File: config.mk
export PLATFORM = asap7
export DESIGN_NAME = mem_access_flat
export DESIGN_NICKNAME = d
export VERILOG_FILES = /design/src/rtl/mem_access_pkg.sv /design/src/rtl/mem_access_if.sv /design/src/rtl/mem_access.sv /design/src/flat_wrapper.sv
export SDC_FILE = /design/constraint.sdc
export NUM_CORES = 1
export LEC_CHECK = 0
export BUFFER_PORTS_ARGS = -buffer_cell BUFx2_ASAP7_75t_R
export CAP_MARGIN = 20
export CELL_PAD_IN_SITES_DETAIL_PLACEMENT = 1
export CELL_PAD_IN_SITES_GLOBAL_PLACEMENT = 1
export CORE_UTILIZATION = 43
export CORNER = BC
export DETAILED_ROUTE_END_ITERATION = 16
export GPL_TIMING_DRIVEN = 0
export MAX_ROUTING_LAYER = M5
export PLACE_DENSITY_LB_ADDON = 0.1
export SYNTH_ARGS = -nofsm -noshare
export SYNTH_HDL_FRONTEND = slang
export SYNTH_SLANG_ARGS = --single-unit
File: constraint.sdc
# times in ps, capacitances in fF
create_clock -name clk -period 460 [get_ports clk]
set_input_delay 69 -clock clk [delete_from_list [all_inputs] [get_ports clk]]
set_output_delay 69 -clock clk [all_outputs]
set_load 2 [all_outputs]
File: src/rtl/mem_access_pkg.sv
// Shared types and helpers for the SRAM load/store stage: FSM encoding,
// strobe bundle, byte-lane enable and load-extract functions.
package mem_access_pkg;

  localparam int unsigned DATA_W = 32;
  localparam int unsigned REG_W  = 5;
  localparam int unsigned CNT_W  = 3;
  localparam int unsigned BE_W   = 4;
  localparam int unsigned LANE_W = 2;

  typedef enum logic [2:0] {
    ST_IDLE,
    ST_RD,
    ST_WR_SETUP,
    ST_WR_PULSE,
    ST_WR_HOLD,
    ST_DONE
  } state_t;

  // Registered SRAM control strobes, all active-low except dq_oe.
  typedef struct packed {
    logic            ce_n;
    logic            oe_n;
    logic            we_n;
    logic            dq_oe;
    logic [BE_W-1:0] be_n;
  } strobe_t;

  localparam strobe_t STRB_IDLE = '{ce_n: 1'b1, oe_n: 1'b1, we_n: 1'b1,
                                    dq_oe: 1'b0, be_n: {BE_W{1'b1}}};

  // Active-low byte enables: all lanes for a word, one lane for a byte.
  function automatic logic [BE_W-1:0] lane_be_n(input logic              byte_acc,
                                                 input logic [LANE_W-1:0] lane);
    logic [BE_W-1:0] sel;
    sel = BE_W'(1) << lane;
    return byte_acc ? ~sel : {BE_W{1'b0}};
  endfunction

  // Store data as driven on the bus; a byte is replicated into every lane.
  function automatic logic [DATA_W-1:0] store_data(input logic              byte_acc,
                                                   input logic [DATA_W-1:0] data);
    return byte_acc ? {4{data[7:0]}} : data;
  endfunction

  // Load result: whole word, or the addressed lane sign-extended from bit 7.
  function automatic logic [DATA_W-1:0] load_extract(input logic [DATA_W-1:0] word,
                                                     input logic              byte_acc,
                                                     input logic [LANE_W-1:0] lane);
    logic [7:0] b;
    case (lane)
      2'd0:    b = word[7:0];
      2'd1:    b = word[15:8];
      2'd2:    b = word[23:16];
      default: b = word[31:24];
    endcase
    return byte_acc ? {{(DATA_W-8){b[7]}}, b} : word;
  endfunction

endpackage

File: src/rtl/mem_access_if.sv
// Asynchronous SRAM bus with split data lines; master is the memory stage.
interface mem_access_if
  import mem_access_pkg::*;
#(
  parameter int unsigned ADDR_W = 20
) ();

  logic [ADDR_W-1:0] ram_addr;
  logic [DATA_W-1:0] ram_dq_o;
  logic              ram_dq_oe;
  logic [DATA_W-1:0] ram_dq_i;
  logic [BE_W-1:0]   ram_be_n;
  logic              ram_ce_n;
  logic              ram_oe_n;
  logic              ram_we_n;

  modport master (
    output ram_addr, ram_dq_o, ram_dq_oe, ram_be_n, ram_ce_n, ram_oe_n, ram_we_n,
    input  ram_dq_i
  );

  modport slave (
    input  ram_addr, ram_dq_o, ram_dq_oe, ram_be_n, ram_ce_n, ram_oe_n, ram_we_n,
    output ram_dq_i
  );

endinterface

File: src/rtl/mem_access.sv
// Pipeline memory stage: runs LW/LB/SW/SB against an asynchronous SRAM with a
// programmable strobe width, stalls upstream while busy, and feeds writeback.
module mem_access
  import mem_access_pkg::*;
#(
  parameter int unsigned ADDR_W      = 20,
  parameter int unsigned WAIT_CYCLES = 1
) (
  input  logic              clk,
  input  logic              rst_n,
  input  logic [DATA_W-1:0] ex_result,
  input  logic [DATA_W-1:0] ex_mem_data,
  input  logic              ex_load_byte,
  input  logic              ex_mem_read,
  input  logic              ex_mem_write,
  input  logic              ex_reg_write,
  input  logic [REG_W-1:0]  ex_write_reg,
  output logic              mem_stall,
  output logic              wb_reg_write,
  output logic [REG_W-1:0]  wb_write_reg,
  output logic [DATA_W-1:0] wb_data,
  mem_access_if.master      ram
);

  localparam logic [CNT_W-1:0] LAST_CNT = CNT_W'(WAIT_CYCLES - 1);

  state_t            state_q, state_d;
  logic [CNT_W-1:0]  cnt_q, cnt_d;
  strobe_t           strobe_q, strobe_d;
  logic              capture_rd, capture_wr, rd_last;
  logic [BE_W-1:0]   be_sel;

  logic              byte_q;
  logic [LANE_W-1:0] lane_q;
  logic [REG_W-1:0]  dest_q;
  logic [ADDR_W-1:0] addr_q;
  logic [DATA_W-1:0] dq_o_q;

  // State, wait counter and strobe registers.
  always_ff @(posedge clk) begin
    if (!rst_n) begin
      state_q  <= ST_IDLE;
      cnt_q    <= '0;
      strobe_q <= STRB_IDLE;
    end else begin
      state_q  <= state_d;
      cnt_q    <= cnt_d;
      strobe_q <= strobe_d;
    end
  end

  // Next state, stall, and strobes decoded from the state being entered so
  // the registered strobes line up with the state they belong to.
  always_comb begin
    state_d    = state_q;
    cnt_d      = cnt_q;
    strobe_d   = STRB_IDLE;
    mem_stall  = 1'b0;
    capture_rd = 1'b0;
    capture_wr = 1'b0;
    rd_last    = 1'b0;

    case (state_q)
      ST_IDLE: begin
        if (ex_mem_read) begin
          mem_stall  = 1'b1;
          capture_rd = 1'b1;
          cnt_d      = '0;
          state_d    = ST_RD;
        end else if (ex_mem_write) begin
          mem_stall  = 1'b1;
          capture_wr = 1'b1;
          cnt_d      = '0;
          state_d    = ST_WR_SETUP;
        end
      end
      ST_RD: begin
        mem_stall = 1'b1;
        if (cnt_q == LAST_CNT) begin
          rd_last = 1'b1;
          cnt_d   = '0;
          state_d = ST_DONE;
        end else begin
          cnt_d = cnt_q + CNT_W'(1);
        end
      end
      ST_WR_SETUP: begin
        mem_stall = 1'b1;
        cnt_d     = '0;
        state_d   = ST_WR_PULSE;
      end
      ST_WR_PULSE: begin
        mem_stall = 1'b1;
        if (cnt_q == LAST_CNT) begin
          cnt_d   = '0;
          state_d = ST_WR_HOLD;
        end else begin
          cnt_d = cnt_q + CNT_W'(1);
        end
      end
      ST_WR_HOLD: begin
        mem_stall = 1'b1;
        state_d   = ST_DONE;
      end
      ST_DONE: begin
        state_d = ST_IDLE;
      end
      default: begin
        state_d = ST_IDLE;
        cnt_d   = '0;
      end
    endcase

    be_sel = (capture_rd || capture_wr) ? lane_be_n(ex_load_byte, ex_result[1:0])
                                        : lane_be_n(byte_q, lane_q);

    case (state_d)
      ST_RD: begin
        strobe_d.ce_n = 1'b0;
        strobe_d.oe_n = 1'b0;
        strobe_d.be_n = be_sel;
      end
      ST_WR_SETUP, ST_WR_HOLD: begin
        strobe_d.ce_n  = 1'b0;
        strobe_d.dq_oe = 1'b1;
        strobe_d.be_n  = be_sel;
      end
      ST_WR_PULSE: begin
        strobe_d.ce_n  = 1'b0;
        strobe_d.we_n  = 1'b0;
        strobe_d.dq_oe = 1'b1;
        strobe_d.be_n  = be_sel;
      end
      default: strobe_d = STRB_IDLE;
    endcase
  end

  // Access capture and writeback registers.
  always_ff @(posedge clk) begin
    if (!rst_n) begin
      addr_q       <= '0;
      dq_o_q       <= '0;
      byte_q       <= 1'b0;
      lane_q       <= '0;
      dest_q       <= '0;
      wb_reg_write <= 1'b0;
      wb_write_reg <= '0;
      wb_data      <= '0;
    end else begin
      if (capture_rd || capture_wr) begin
        addr_q <= ex_result[ADDR_W+1:2];
        byte_q <= ex_load_byte;
        lane_q <= ex_result[1:0];
        dest_q <= ex_write_reg;
      end
      if (capture_wr) begin
        dq_o_q <= store_data(ex_load_byte, ex_mem_data);
      end

      if (state_q == ST_IDLE && !ex_mem_read && !ex_mem_write) begin
        wb_reg_write <= ex_reg_write && (ex_write_reg != '0);
        wb_write_reg <= ex_write_reg;
        wb_data      <= ex_result;
      end else if (rd_last) begin
        wb_reg_write <= (dest_q != '0);
        wb_write_reg <= dest_q;
        wb_data      <= load_extract(ram.ram_dq_i, byte_q, lane_q);
      end else begin
        wb_reg_write <= 1'b0;
      end
    end
  end

  assign ram.ram_addr  = addr_q;
  assign ram.ram_dq_o  = dq_o_q;
  assign ram.ram_dq_oe = strobe_q.dq_oe;
  assign ram.ram_be_n  = strobe_q.be_n;
  assign ram.ram_ce_n  = strobe_q.ce_n;
  assign ram.ram_oe_n  = strobe_q.oe_n;
  assign ram.ram_we_n  = strobe_q.we_n;

endmodule

File: src/flat_wrapper.sv
// flat-port wrapper written by rule: the top's interface ports become plain ports
module mem_access_flat import mem_access_pkg::*;
#(
  parameter int unsigned ADDR_W      = 20,
  parameter int unsigned WAIT_CYCLES = 1
)
  (clk, rst_n, ex_result, ex_mem_data, ex_load_byte, ex_mem_read, ex_mem_write, ex_reg_write, ex_write_reg, mem_stall, wb_reg_write, wb_write_reg, wb_data, ram_ram_addr, ram_ram_dq_o, ram_ram_dq_oe, ram_ram_be_n, ram_ram_ce_n, ram_ram_oe_n, ram_ram_we_n, ram_ram_dq_i);
  mem_access_if #(.ADDR_W(ADDR_W)) ram_i ();
  input  logic clk;
  input  logic rst_n;
  input  logic [DATA_W-1:0] ex_result;
  input  logic [DATA_W-1:0] ex_mem_data;
  input  logic ex_load_byte;
  input  logic ex_mem_read;
  input  logic ex_mem_write;
  input  logic ex_reg_write;
  input  logic [REG_W-1:0] ex_write_reg;
  output logic mem_stall;
  output logic wb_reg_write;
  output logic [REG_W-1:0] wb_write_reg;
  output logic [DATA_W-1:0] wb_data;
  output wire logic [$bits(ram_i.ram_addr)-1:0] ram_ram_addr;
  output wire logic [$bits(ram_i.ram_dq_o)-1:0] ram_ram_dq_o;
  output wire logic [$bits(ram_i.ram_dq_oe)-1:0] ram_ram_dq_oe;
  output wire logic [$bits(ram_i.ram_be_n)-1:0] ram_ram_be_n;
  output wire logic [$bits(ram_i.ram_ce_n)-1:0] ram_ram_ce_n;
  output wire logic [$bits(ram_i.ram_oe_n)-1:0] ram_ram_oe_n;
  output wire logic [$bits(ram_i.ram_we_n)-1:0] ram_ram_we_n;
  input wire logic [$bits(ram_i.ram_dq_i)-1:0] ram_ram_dq_i;
  assign ram_ram_addr = ram_i.ram_addr;
  assign ram_ram_dq_o = ram_i.ram_dq_o;
  assign ram_ram_dq_oe = ram_i.ram_dq_oe;
  assign ram_ram_be_n = ram_i.ram_be_n;
  assign ram_ram_ce_n = ram_i.ram_ce_n;
  assign ram_ram_oe_n = ram_i.ram_oe_n;
  assign ram_ram_we_n = ram_i.ram_we_n;
  assign ram_i.ram_dq_i = ram_ram_dq_i;
  mem_access #(.ADDR_W(ADDR_W), .WAIT_CYCLES(WAIT_CYCLES)) u_core (.clk(clk), .rst_n(rst_n), .ex_result(ex_result), .ex_mem_data(ex_mem_data), .ex_load_byte(ex_load_byte), .ex_mem_read(ex_mem_read), .ex_mem_write(ex_mem_write), .ex_reg_write(ex_reg_write), .ex_write_reg(ex_write_reg), .mem_stall(mem_stall), .wb_reg_write(wb_reg_write), .wb_write_reg(wb_write_reg), .wb_data(wb_data), .ram(ram_i));
endmodule
# Yosys cells after proc, flatten, opt, wreduce, memory -nomap -nowiden

Cells that the tools add are included.

Bits in registers: 112
Bits in latches: 0
Memory bits (read-only): 0
Memories: 0
RAM bits: 0
Output and inout bits: 99

Muxes and demuxes: 34
Shift-type cells: 2
Reductions and logical operators: 19
Equality and inequality tests: 12
Multipliers: 0
$lt $le $gt $ge: 0
Divide/modulo/power cells: 0
Bitwise operators: 3
$add $sub $neg: 1

Operators with widths:

| cell                                                | number |
|---|---|
| 2-to-1 mux 32 bit                                   | 4 |
| one-hot mux 8 bit (3 select lines)                  | 1 |
| 2-to-1 mux 3 bit                                    | 7 |
| one-hot mux 3 bit (5 select lines)                  | 1 |
| 2-to-1 mux 1 bit                                    | 14 |
| equality test 3 x 2 -> 1 bit, second input constant | 4 |
| 2-to-1 mux 4 bit                                    | 3 |
| 2-to-1 mux 5 bit                                    | 2 |
| nonzero test 5 bit                                  | 2 |
| equality test 3 bit, second input constant          | 3 |
| one-hot mux 3 bit (3 select lines)                  | 1 |
| NOT 4 bit                                           | 2 |
| OR reduction 4 bit                                  | 2 |
| left shift 1 x 2 -> 4 bit, first input constant     | 2 |
| equality test 3 x 1 -> 1 bit, second input constant | 2 |
| logical NOT 3 bit                                   | 2 |
| AND reduction 2 bit                                 | 2 |
| OR reduction 2 bit                                  | 2 |
| adder 3 x 1 -> 3 bit, second input constant         | 1 |
| logical AND 1 bit                                   | 3 |
| inequality test 3 bit, second input constant        | 1 |
| OR reduction 3 bit                                  | 1 |
| equality test 2 x 1 -> 1 bit, second input constant | 1 |
| equality test 2 bit, second input constant          | 1 |
| other kinds (6)                                     | 7 |

# Longest topological paths before layout

Gate-level depths: netlist (run 1).

Depth in word-level cells: 6
Depth in mapped cells: 7

# Worst setup path after synthesis (run 1)

No wires, ideal clock.

Kind: input to register
Start point: in ram_ram_dq_i[23]
End point: reg u_core.wb_data[12]
Stages: 6
Setup slack: 266.7 ps
Data arrival time: 183.2 ps
Library setup time: 10.1 ps
Data required time: 449.9 ps
Cell sequence: AND2x2 -> AO211x2 -> OA211x2 -> OR2x2 -> BUFx3 -> OA211x2

Word-level cells in the longest chain between the ends: 4

RTL lines:

| what                               | line                 | source |
|---|---|---|
| start, declared                    | flat_wrapper.sv:29   | `input wire logic [$bits(ram_i.ram_dq_i)-1:0] ram_ram_dq_i;` |
| one-hot mux 8 bit (3 select lines) | mem_access_pkg.sv:51 | `case (lane)` |
| 2-to-1 mux 32 bit                  | mem_access_pkg.sv:57 | `return byte_acc ? {{(DATA_W-8){b[7]}}, b} : word;` |
| 2-to-1 mux 32 bit                  | mem_access.sv:164    | `end else if (rd_last) begin` |
| 2-to-1 mux 32 bit                  | mem_access.sv:160    | `if (state_q == ST_IDLE && !ex_mem_read && !ex_mem_write) begin` |
| end signal, assigned               | mem_access.sv:163    | `wb_data <= ex_result;` |
| end signal, assigned               | mem_access.sv:167    | `wb_data <= load_extract(ram.ram_dq_i, byte_q, lane_q);` |
| end, declared                      | mem_access.sv:21     | `output logic [DATA_W-1:0] wb_data,` |

Every way passes these cells. The select of a mux whose other input is x is not followed.
A chain may end at the register's enable or synchronous reset.

# Final worst setup path (run 1)

Start point: reg u_core.state_q[0]
End point: out mem_stall

Word-level cells in the longest chain between the ends: 3
Elaborated cells on any way between the ends: 7

RTL lines:

| what                                                 | line               | source |
|---|---|---|
| start, declared                                      | mem_access.sv:27   | `state_t state_q, state_d;` |
| start signal, assigned                               | mem_access.sv:46   | `state_q <= state_d;` |
| equality test 3 x 2 -> 1 bit (tied with other cells) | mem_access.sv:63   | `case (state_q)` |
| OR reduction 4 bit (no source line)                  | -                  |  |
| one-hot mux 1 bit (2 select lines) *                 | mem_access.sv:63   |  |
| end, declared                                        | flat_wrapper.sv:18 | `output logic mem_stall;` |

Every way passes the cells marked *; elsewhere a longest branch is shown, timed or not.

==> run_results.csv, run 1 <==
group,metric,value,unit
drt,drc,0,
yosys,ys_warn_count,1,
yosys,synthTopCellsByArea,"DFFHQNx1 (40%), OA211x2 (13%), AO21x1 (8.6%)",
clock_network,clockRootBuffer,"BUFx4",
yosys,synth_fp_nets,779,
status,status,"completed",
sta,slew_headroom,83.4,%
power_and_ir_drop,peakVddDrop,2.49,mV
place,dp_cells,976,
place,post_dp_cell_area,99.3,sq um
setup_path,cp-start-kind,"flip-flop",
floorplanning,rows,50,
global_route,grt_pass1_wl,3600,microns
global_route,overflow,0,
clock_network,path_clk_slew,24,ps
setup_path,path_buf_inv,2,
global_route,grt_use_m3,22.2,%
global_route,grt_pass1_vias,6975,
yosys,synth_cells,672,
place,io_buffer_count,204,
final_layout,design_area,101,sq um
final_layout,final_cells,992,
yosys,synthFlopType,"DFFHQNx1",
sta,tightest_slew,53.2,ps
clock_network,ctsResizeCount,0,
global_route,grt_max_degree,19,
job,maxCapViolations,0,
global_route,track_usage,14.9,%
floorplanning,design.portCount,206,
clock_network,htree_levels,3,
setup_path,worstSetupPathType,"reg2out",
yosys,netlist_area,81.6,sq um
floorplanning,initial_utilization,44.0,%
clock_network,cts_tree,"done",
sta,rsz0062_at_grt,"no",
drt,drt_wl_total,2390,microns
setup_path,endpoint_kind,"output port",
setup_path,r2r-start,"u_core.state_q[1]",
global_route,globalRoutem2Util,26.3,%
setup_path,cp_cell_sequence,"BUFx6f > NAND2x2 > OR4x1 > AND2x2 > BUFx2",
floorplanning,design.core.area,185,sq um
worst_hold_path,min_from,"ex_result[22]",
clock_network,cts-buffers-inserted,9,
clock_network,postCtsSetupRepairBufs,0,
setup_path,worst-path-max-fanout,9,
drt,drtIter0Drc,127,
setup_path,max_stage_delay,42,ps
setup_path,cp-startpoint,"u_core.state_q[0]",
sta,slew_violations,0,
yosys,ys_ff_latch,112,
drt,viasPerCell,7.06,
sta,finalHoldViolCount,0,
clock_network,insertion_delay,51,ps
yosys,synth_seq_area_share,40.0,%
final_layout,seqCellArea,32.7,sq um
clock_network,clock_sinks,112,
drt,final_antenna_net_count,0,
yosys,ys_types,33,
yosys,avgSynthCellArea,0.121,sq um
sta,fmaxAchievable,3.96,GHz
final_layout,nFillCells,1442,
sta,finClkSkew,4.46,ps
drt,dr.pass1.iters,4,
final_layout,nets,994,
global_route,use_m4,2.66,%
floorplanning,die_w,15.8,microns
sta,setup_viol,0,
floorplanning,die_h,15.8,microns
yosys,ys_async_sr_fraction,0,%
global_route,busiest_layer,"M2",
power_and_ir_drop,p_leak,65.0,nW
drt,vias,7006,
sta,min_period,252,ps
sta,period_share,54.8,%
clock_network,cts_hold_buffers,0,
setup_path,worstPathRequired,391,ps
floorplanning,fp.dieArea,249,sq um
setup_path,crit_path_top_delay_cell,"DFFHQNx1",
setup_path,worstPathArrival,183,ps
yosys,synth.largest_area_cell,"DFFHQNx1",
worst_hold_path,hold_class,"in2reg",
place,gp_congestion,0.611,
final_layout,multi_input_area,39.5,sq um
final_layout,area_delta_synth_final,24.3,%
place,hpwl,1930,microns
yosys,synth_top_area_share,40.0,%
final_layout,drive_gt1_share,55.2,%
sta,setup_tns,0,ps
power_and_ir_drop,power_density,10400,nW/um^2
clock_network,clock_path_buffers,2,
setup_path,crit_family,"simple AND/OR/NAND/NOR gates",
final_layout,antenna_cells,0,
drt,routedWlPerCell,2.41,microns
==> metrics by stage <==
step | hold WS (ps) | utilization [%] | power (mW) | setup WS (ps)
2_1_floorplan | 59.5 | - | 0.764 | 267
3_3_place_gp | 55.9 | 53.7 | 0.867 | 239
3_5_place_dp | 56.1 | 53.7 | 0.872 | 237
4_1_cts | 28.6 | 54.8 | 1.06 | 206
5_1_grt | 27.9 | 54.8 | 1.09 | 200
6_report | 30.4 | 54.8 | 1.06 | 208
==> final cells by class <==
| cell class | instances | area share, % |
|---|---|---|
| clock buffer | 12 | 1.21 |
| inverter | 120 | 5.19 |
| multi-input combinational | 388 | 38.9 |
| timing repair buffer | 204 | 14.7 |
| tap | 100 | 2.88 |
| buffer | 52 | 4.13 |
| sequential | 112 | 32.2 |
| clock inverter | 4 | 0.834 |
==> layer usage <==
| metal | routed length (microns) | up-vias |
|---|---|---|
| M1 | - | 2708 |
| M6 | 0 | 0 |
| M5 | 159 | 0 |
| M3 | 1070 | 470 |
| M7 | 0 | - |
| M4 | 214 | 138 |
| M2 | 947 | 3690 |
==> cell usage in the layout (no fill, tap or decap), types with 3 or more instances in the layout <==
| cell type | n |
|---|---|
| AND2x2 | 40 |
| AND3x1 | 15 |
| AND5x1 | 3 |
| AO21x1 | 80 |
| AO21x2 | 8 |
| AO221x1 | 8 |
| AO22x1 | 12 |
| BUFx2 | 242 |
| BUFx3 | 12 |
| BUFx4 | 9 |
| BUFx6f | 3 |
| DFFHQNx1 | 112 |
| INVx1 | 119 |
| NAND2x1 | 18 |
| OA211x2 | 94 |
| OA21x2 | 33 |
| OR2x2 | 36 |
| OR3x1 | 24 |
==> worst register-to-register path: cells and delay by family, from the launching register on <==
| kind | cells | stage delay, ps |
|---|---|---|
| flip-flops | 1 | 50 |
| AND/OR/NAND/NOR | 1 | 38 |
| buffers and inverters | 2 | 52 |
| AO/OA/AOI/OAI | 3 | 54 |
==> path summary, 6_finish.rpt <==
path,to,slack [ps],cells past startpoint
min reg2reg,u_core.wb_write_reg[3],57,3
min,u_core.wb_data[22],30,2
max,mem_stall,208,5
max reg2reg,u_core.cnt_q[1],256,6
==> where the power goes <==
part           internal, mW  switching (mW)
Combinational         0.211           0.188
Clock                0.0685           0.132
Sequential            0.441          0.0182
==> cells in the mapped netlist (2+ instances only) <==
master    instances
BUFx6f            3
NAND2x1          18
OR3x1            24
OA21x2           33
OR2x2            36
BUFx3            12
AO21x1           80
AND2x2           40
AND2x4            2
AND5x1            3
AO22x1           12
AO21x2            8
DFFHQNx1        112
INVx1           119
AO221x1           8
OA211x2          94
BUFx2            37
OR4x1             2
AND3x1           15
==> logic make-up after synthesis <==
| family | count (synthesis) | synth area share (%) |
|---|---|---|
| AO/OA/AOI/OAI | 241 | 31.7 |
| buffers and inverters | 172 | 11.6 |
| flip-flops | 112 | 40.0 |
| AND/OR/NAND/NOR | 147 | 16.7 |
No activity file was read; power rests on OpenSTA's default activity.
==> inputs of run 2 (changes only) <==
--- a/config.mk
+++ b/config.mk
@@ -5,11 +5,12 @@
 export SDC_FILE = /design/constraint.sdc
 export NUM_CORES = 1
 export LEC_CHECK = 0
+export ABC_AREA = 1
 export BUFFER_PORTS_ARGS = -buffer_cell BUFx2_ASAP7_75t_R
 export CAP_MARGIN = 20
 export CELL_PAD_IN_SITES_DETAIL_PLACEMENT = 1
 export CELL_PAD_IN_SITES_GLOBAL_PLACEMENT = 1
-export CORE_UTILIZATION = 43
+export CORE_UTILIZATION = 37
 export CORNER = BC
 export DETAILED_ROUTE_END_ITERATION = 16
 export GPL_TIMING_DRIVEN = 0
==> constraint.sdc (replaced) <==
# times in ps, capacitances in fF
create_clock -name clk -period 210 [get_ports clk]
set_input_delay 31.5 -clock clk [delete_from_list [all_inputs] [get_ports clk]]
set_output_delay 31.5 -clock clk [all_outputs]
set_load 2 [all_outputs]
==> run 2 against run 1 <==
  * Sequential power is 120% higher
  * Global-route usage is 2.8 points lower
  * Sequential share of layout area is 3.9 points lower
  * Via count is 1.8% higher
  * Power is 130% higher
  * Cell count is 14% higher
==> run_results.csv, run 2 <==
group,metric,value,unit
status,status,"completed",
final_layout,final_util,48.0,%
yosys,synth_cells,747,
floorplanning,initial_utilization,37.9,%
power_and_ir_drop,p_int,1.53,mW
global_route,grt_pass1_wl,3750,microns
floorplanning,die_h,17.7,microns
sta,holdWs,2.07,ps
sta,slew_violations,0,
yosys,synthTopCellsByArea,"DFFHQNx1 (36%), OAI21x1 (9.6%), NAND2x1 (7.7%)",
yosys,synthTopCellsByCount,"INVx1 (140), DFFHQNx1 (112), NAND2x1 (80)",
place,io_buffer_count,203,
yosys,ys_async_sr_fraction,0,%
setup_path,cp-startpoint,"u_core.state_q[0]",
setup_path,cp_cell_sequence,"BUFx6f > BUFx6f > AND3x1 > BUFx6f > NAND2x2 > BUFx2 > AOI21x1 > NAND3x1",
global_route,overflow,0,
yosys,synth_fp_nets,854,
global_route,track_usage,12.2,%
floorplanning,design.core.area,240,sq um
global_route,grt_pass1_vias,7202,
sta,tightest_slew,93.5,ps
sta,period_share,96.4,%
job,maxCapViolations,0,
drt,wl_m2,1050,microns
sta,finClkSkew,4.77,ps
setup_path,worstPathRequired,251,ps
place,dp_cells,1064,
power_and_ir_drop,switching_share,37.5,%
setup_path,r2r_slack,8,ps
power_and_ir_drop,seq_power_share,41.9,%
setup_path,timing.rr.end,"u_core.ram.ram_be_n[0]",
setup_path,crit_path_end,"u_core.ram.ram_be_n[0]",
place,pre_cts_slack,14.9,ps
drt,drt_wl_total,2420,microns
power_and_ir_drop,clockPowerShare,19.4,%
yosys,synthFlopType,"DFFHQNx1",
clock_network,cts-buffers-inserted,9,
setup_path,max_stage_delay,41,ps
yosys,avgSynthCellArea,0.122,sq um
drt,final_antenna_net_count,0,
final_layout,design_area,115,sq um
sta,slew_headroom,70.8,%
place,hpwl,1930,microns
sta,finalHoldViolCount,0,
clock_network,clock_path_buffers,2,
drt,drc,0,
clock_network,insertion_delay,53,ps
final_layout,final_cells,1126,
worst_hold_path,hold_class,"in2reg",
clock_network,clockRootBuffer,"BUFx4",
setup_path,crit_top_cell,"BUFx6f",
drt,wl_m4,145,microns
drt,route.m3.wl,1130,microns
drt,drtIter0Drc,86,
worst_hold_path,min_path_cells,4,
clock_network,path_clk_slew,30,ps
yosys,synth-simple-area-share,21.7,%
setup_path,endpoint_kind,"flip-flop",
setup_path,worstSetupPathType,"reg2reg",
power_and_ir_drop,p_total,2.45,mW
final_layout,final_cell_mix,"BUFx2 (270), INVx1 (140), DFFHQNx1 (112), NAND2x1 (79), OAI21x1 (75)",
yosys,synth_seq_area_share,35.9,%
yosys,synth_compound_area_share,29.4,%
power_and_ir_drop,p_leak,69.7,nW
setup_path,worst-path-max-fanout,10,
final_layout,nFillCells,1760,
clock_network,clock_sinks,112,
yosys,ys_warn_count,1,
power_and_ir_drop,power_density,21300,nW/um^2
floorplanning,fp.dieArea,313,sq um
yosys,synth_top_area_share,35.9,%
clock_network,htree_levels,3,
yosys,ys_ff_latch,112,
final_layout,area_delta_synth_final,26.8,%
sta,min_period,202,ps
yosys,synth_comb_area_leader,"compound AO/OA/AOI/OAI gates",
sta,worst_slack,7.57,ps
global_route,grt_max_degree,22,
drt,viasPerCell,6.33,
setup_path,crit_path_top_delay_cell,"DFFHQNx1",
place,post_dp_cell_area,109,sq um
sta,fmaxAchievable,4.94,GHz
yosys,synth-xor-area-share,0,%
setup_path,reg2regPathDepth,8,
setup_path,cp-start-kind,"flip-flop",
final_layout,nets,1114,
drt,top_layer,"M5",
sta,setup_viol,0,
floorplanning,die_w,17.7,microns
drt,vias,7130,
power_and_ir_drop,power_switching,0.919,mW
power_and_ir_drop,peakVddDrop,5.19,mV
clock_network,cts_tree,"done",
place,gp_congestion,0.565,
floorplanning,rows,57,
yosys,synth.largest_area_cell,"DFFHQNx1",
final_layout,final_common_cell,"BUFx2",
sta,setup_tns,0,ps
floorplanning,design.portCount,206,
yosys,synth_most_common_cell,"INVx1",
setup_path,r2r-start,"u_core.state_q[0]",
yosys,netlist_area,91.0,sq um
final_layout,antenna_cells,0,
drt,dr.pass1.iters,2,
drt,routedWlPerCell,2.15,microns
yosys,ys_types,29,
final_layout,drive_gt1_share,43.8,%
setup_path,worstPathArrival,243,ps
power_and_ir_drop,power_frac_comb,38.7,%
yosys,synthAdderAreaFrac,0,%
-- run 2: changes by cell type after synthesis, sizes merged, moves of 8 or more --
cell,delta
AND2,-13
AO21,-33
AO22,-12
AO221,-8
AOI21,+47
INV,+23
NAND2,+66
NOR2,+61
OA21,-30
OA211,-35
OAI21,+75
OR2,-34
OR3,-24
-- run 2: critical path, delay by kind of cell, from the launching register on --
kind            cells  cell delay, ps
buf+inv             4              78
simple gates        3              53
flops               1              41
compound gates      1              14
-- run 2: final cells by class --
cell class	count	area [sq um]	area share, %
buffer	51	5.63	4.88
inverter	143	6.39	5.54
sequential	112	32.7	28.3
timing repair buffer	249	18.3	15.9
clock buffer	9	0.919	0.797
clock inverter	7	1.53	1.33
multi-input combinational	441	46.6	40.4
tap	114	3.32	2.88
-- run 2: cells by family (layout without fill, tap and decap cells) --
group | count (synthesis) | in the layout
compound gates | 243 | 243
flops | 112 | 112
simple gates | 198 | 198
buf+inv | 194 | 459
-- run 2: how the worst min path moves through the flow --
stage | startpoint | end | slack [ps]
final | ex_result[25] | u_core.wb_data[25] | 2
after global routing | ex_result[21] | u_core.ram.ram_addr[19] | 0.2
after CTS | ex_result[2] | u_core.ram.ram_addr[0] | 0.1
after detailed placement | u_core.wb_data[7] | u_core.wb_data[7] | 45
after global placement | u_core.wb_data[10] | u_core.wb_data[10] | 45
after floorplan | ex_result[22] | u_core.wb_data[22] | 36
-- run 2: layer usage --
| layer | GRT usage [%] | up-vias |
|---|---|---|
| M1 | - | 2901 |
| M2 | 21.7 | 3763 |
| M3 | 18.5 | 355 |
| M4 | 2.37 | 111 |
| M5 | 2.98 | 0 |
| M6 | - | 0 |
| M7 | - | - |
-- run 2: what timing repair did --
item	in CTS	in global routing
pin swaps	0	0
hold buffers	41	1
endpoints found under the setup margin	1	31
resized for setup	0	10
setup buffers	2	2
hold endpoints to repair	41	1
-- run 2: power groups by stage --
stage                     combinational (mW)  sequential [mW]  clock (mW)
final                                  0.950             1.03       0.476
after global routing                    1.00             1.03       0.505
after CTS                              0.953             1.03       0.488
after detailed placement               0.930             1.06           0
after global placement                 0.929             1.06           0
after floorplan                        0.694             1.05           0
==> inputs of run 3 (changes only) <==
==> constraint.sdc (replaced) <==
# times in ps, capacitances in fF
create_clock -name clk -period 210 [get_ports clk]
set_input_delay 21 -clock clk [delete_from_list [all_inputs] [get_ports clk]]
set_output_delay 21 -clock clk [all_outputs]
set_load 2 [all_outputs]
==> run 3 against run 2 <==
  * Utilization increased by 3.0 points
  * Clock-buffer cell count unchanged
  * Sequential share of layout area decreased by 1.6 points
  * Setup slack improved by 0.11 ps
  * Sequential cell count unchanged
  * Clock skew increased by 0.30 ps
  * Design area increased by 6.2%
  * Highest routed layer unchanged
  * Cell count increased by 8.9%
  * Power increased by 1.9%
  * Critical path depth increased by 1
  * Register-to-register slack about the same
  * Via count increased by 6.6%
==> run_results.csv, run 3 (same netlist as run 2, synthesis figures left out) <==
group,metric,value,unit
place,io_buffer_count,203,
floorplanning,design.core.area,240,sq um
power_and_ir_drop,clockPowerShare,19.1,%
global_route,grt_pass1_wl,3980,microns
final_layout,nFillCells,1842,
place,hpwl,1930,microns
setup_path,cp-start-kind,"flip-flop",
power_and_ir_drop,p_total,2.50,mW
floorplanning,die_h,17.7,microns
clock_network,htree_levels,3,
sta,slew_violations,0,
place,pre_cts_slack,14.9,ps
clock_network,cts_tree,"done",
sta,worst_slack,7.69,ps
worst_hold_path,hold_class,"in2reg",
sta,setup_viol,0,
drt,drc,0,
status,status,"completed",
setup_path,worstPathRequired,250,ps
power_and_ir_drop,p_int,1.57,mW
drt,drtIter0Drc,91,
drt,dr.pass1.iters,4,
global_route,track_usage,12.8,%
sta,tightest_slew,93.5,ps
power_and_ir_drop,peakVddDrop,5.62,mV
power_and_ir_drop,p_leak,73.8,nW
power_and_ir_drop,power_density,20400,nW/um^2
floorplanning,initial_utilization,37.9,%
final_layout,final_util,51.0,%
setup_path,cp_cell_sequence,"BUFx6f > AND2x4 > NAND2x1 > NOR2x1 > BUFx3 > NOR2x2 > BUFx3 > AOI21x1 > AOI21x1",
final_layout,area_delta_synth_final,34.6,%
clock_network,clockRootBuffer,"BUFx4",
drt,routedWlPerCell,2.08,microns
final_layout,final_common_cell,"BUFx2",
drt,drt_wl_total,2550,microns
setup_path,worstSetupPathType,"reg2reg",
clock_network,path_clk_slew,29,ps
drt,viasPerCell,6.20,
setup_path,worst-path-max-fanout,10,
global_route,grt_pass1_vias,7719,
drt,final_antenna_net_count,0,
setup_path,worstPathArrival,242,ps
floorplanning,fp.dieArea,313,sq um
sta,period_share,96.3,%
floorplanning,design.portCount,206,
sta,finalHoldViolCount,0,
sta,rsz0062_at_grt,"no",
drt,route.m3.wl,1230,microns
power_and_ir_drop,power_switching,0.933,mW
global_route,overflow,0,
power_and_ir_drop,switching_share,37.3,%
drt,vias,7600,
sta,min_period,202,ps
power_and_ir_drop,seq_power_share,41.1,%
clock_network,clock_sinks,112,
sta,slew_headroom,70.8,%
final_layout,antenna_cells,0,
clock_network,clock_path_buffers,2,
floorplanning,rows,57,
drt,wl_m2,1080,microns
final_layout,nets,1214,
setup_path,max_stage_delay,41,ps
clock_network,cts-buffers-inserted,9,
sta,fmaxAchievable,4.94,GHz
floorplanning,die_w,17.7,microns
place,post_dp_cell_area,109,sq um
final_layout,drive_gt1_share,48.7,%
job,maxCapViolations,0,
final_layout,design_area,122,sq um
global_route,grt_max_degree,22,
power_and_ir_drop,power_frac_comb,39.8,%
drt,wl_m4,137,microns
sta,finClkSkew,5.08,ps
place,gp_congestion,0.565,
sta,setup_tns,0,ps
setup_path,endpoint_kind,"flip-flop",
setup_path,crit_path_top_delay_cell,"DFFHQNx1",
final_layout,final_cell_mix,"BUFx2 (369), INVx1 (140), DFFHQNx1 (112), NAND2x1 (80), OAI21x1 (75)",
clock_network,insertion_delay,53,ps
## run 3: cell count changes in the layout (fill, tap and decap cells not counted)
cell / previous run / this run
BUFx2: 270 / 369
BUFx6f: 14 / 13
NAND2x1: 79 / 80
NAND2x2: 6 / 5
BUFx4f: 7 / 4
BUFx3: 6 / 11
## run 3: timing repair
item	in CTS	in global routing
setup buffers	1	5
gates resized for setup	0	3
hold buffers	137	3
endpoints found under the hold margin	97	3
pin swaps	0	1
setup endpoints to repair	1	5
## run 3: per-layer routing
layer | part of all wire (%) | GRT usage (%)
M3 | 48 | 20.2
M2 | 42 | 22.4
M7 | 0 | -
M6 | 0 | -
M4 | 5.4 | 2.14
M5 | 3.9 | 3.06
## run 3: layout make-up
type,instances,area [sq um],area share [%]
plain buffers,51,5.48,4.48
clock buffers,9,0.919,0.750
clock inverters,7,1.53,1.25
inverters,143,6.39,5.22
multi-input cells,441,46.5,38.0
flip-flops and latches,112,32.7,26.7
well taps,114,3.32,2.72
repair buffers,349,25.6,20.9
## run 3: path summary, 6_finish.rpt
path                                          endpoint  slack (ps)                from  depth (start not counted)
worst max-delay path            u_core.wb_write_reg[2]           8   u_core.state_q[0]                          9
worst min-delay path                u_core.wb_data[14]           1    ram_ram_dq_i[14]                          5
worst max register to register  u_core.wb_write_reg[2]           8   u_core.state_q[0]                          9
worst min register to register      u_core.wb_data[10]          46  u_core.wb_data[10]                          2
## run 3: per-stage QoR
step                hold slack [ps]  instances
detailed placement             38.8       1064
global placement               38.7       1064
CTS                        0.000486       1218
finish                         1.40       1226
global route                  0.212       1226
floorplan                      25.5        747
## run 3: power by group through the flow
stage / clock network [mW] / logic, mW / registers [mW]
detailed placement: 0 / 0.930 / 1.06
global placement: 0 / 0.929 / 1.06
global route: 0.505 / 1.05 / 1.03
floorplan: 0 / 0.694 / 1.05
finish: 0.477 / 0.996 / 1.03
CTS: 0.488 / 0.995 / 1.03
## run 3: worst max-delay path: cells and delay by family, from the launching register on
kind / cells / cell delay [ps]
buffers and inverters: 3 / 66
AND/OR/NAND/NOR: 4 / 54
flip-flops: 1 / 41
AO/OA/AOI/OAI: 2 / 21
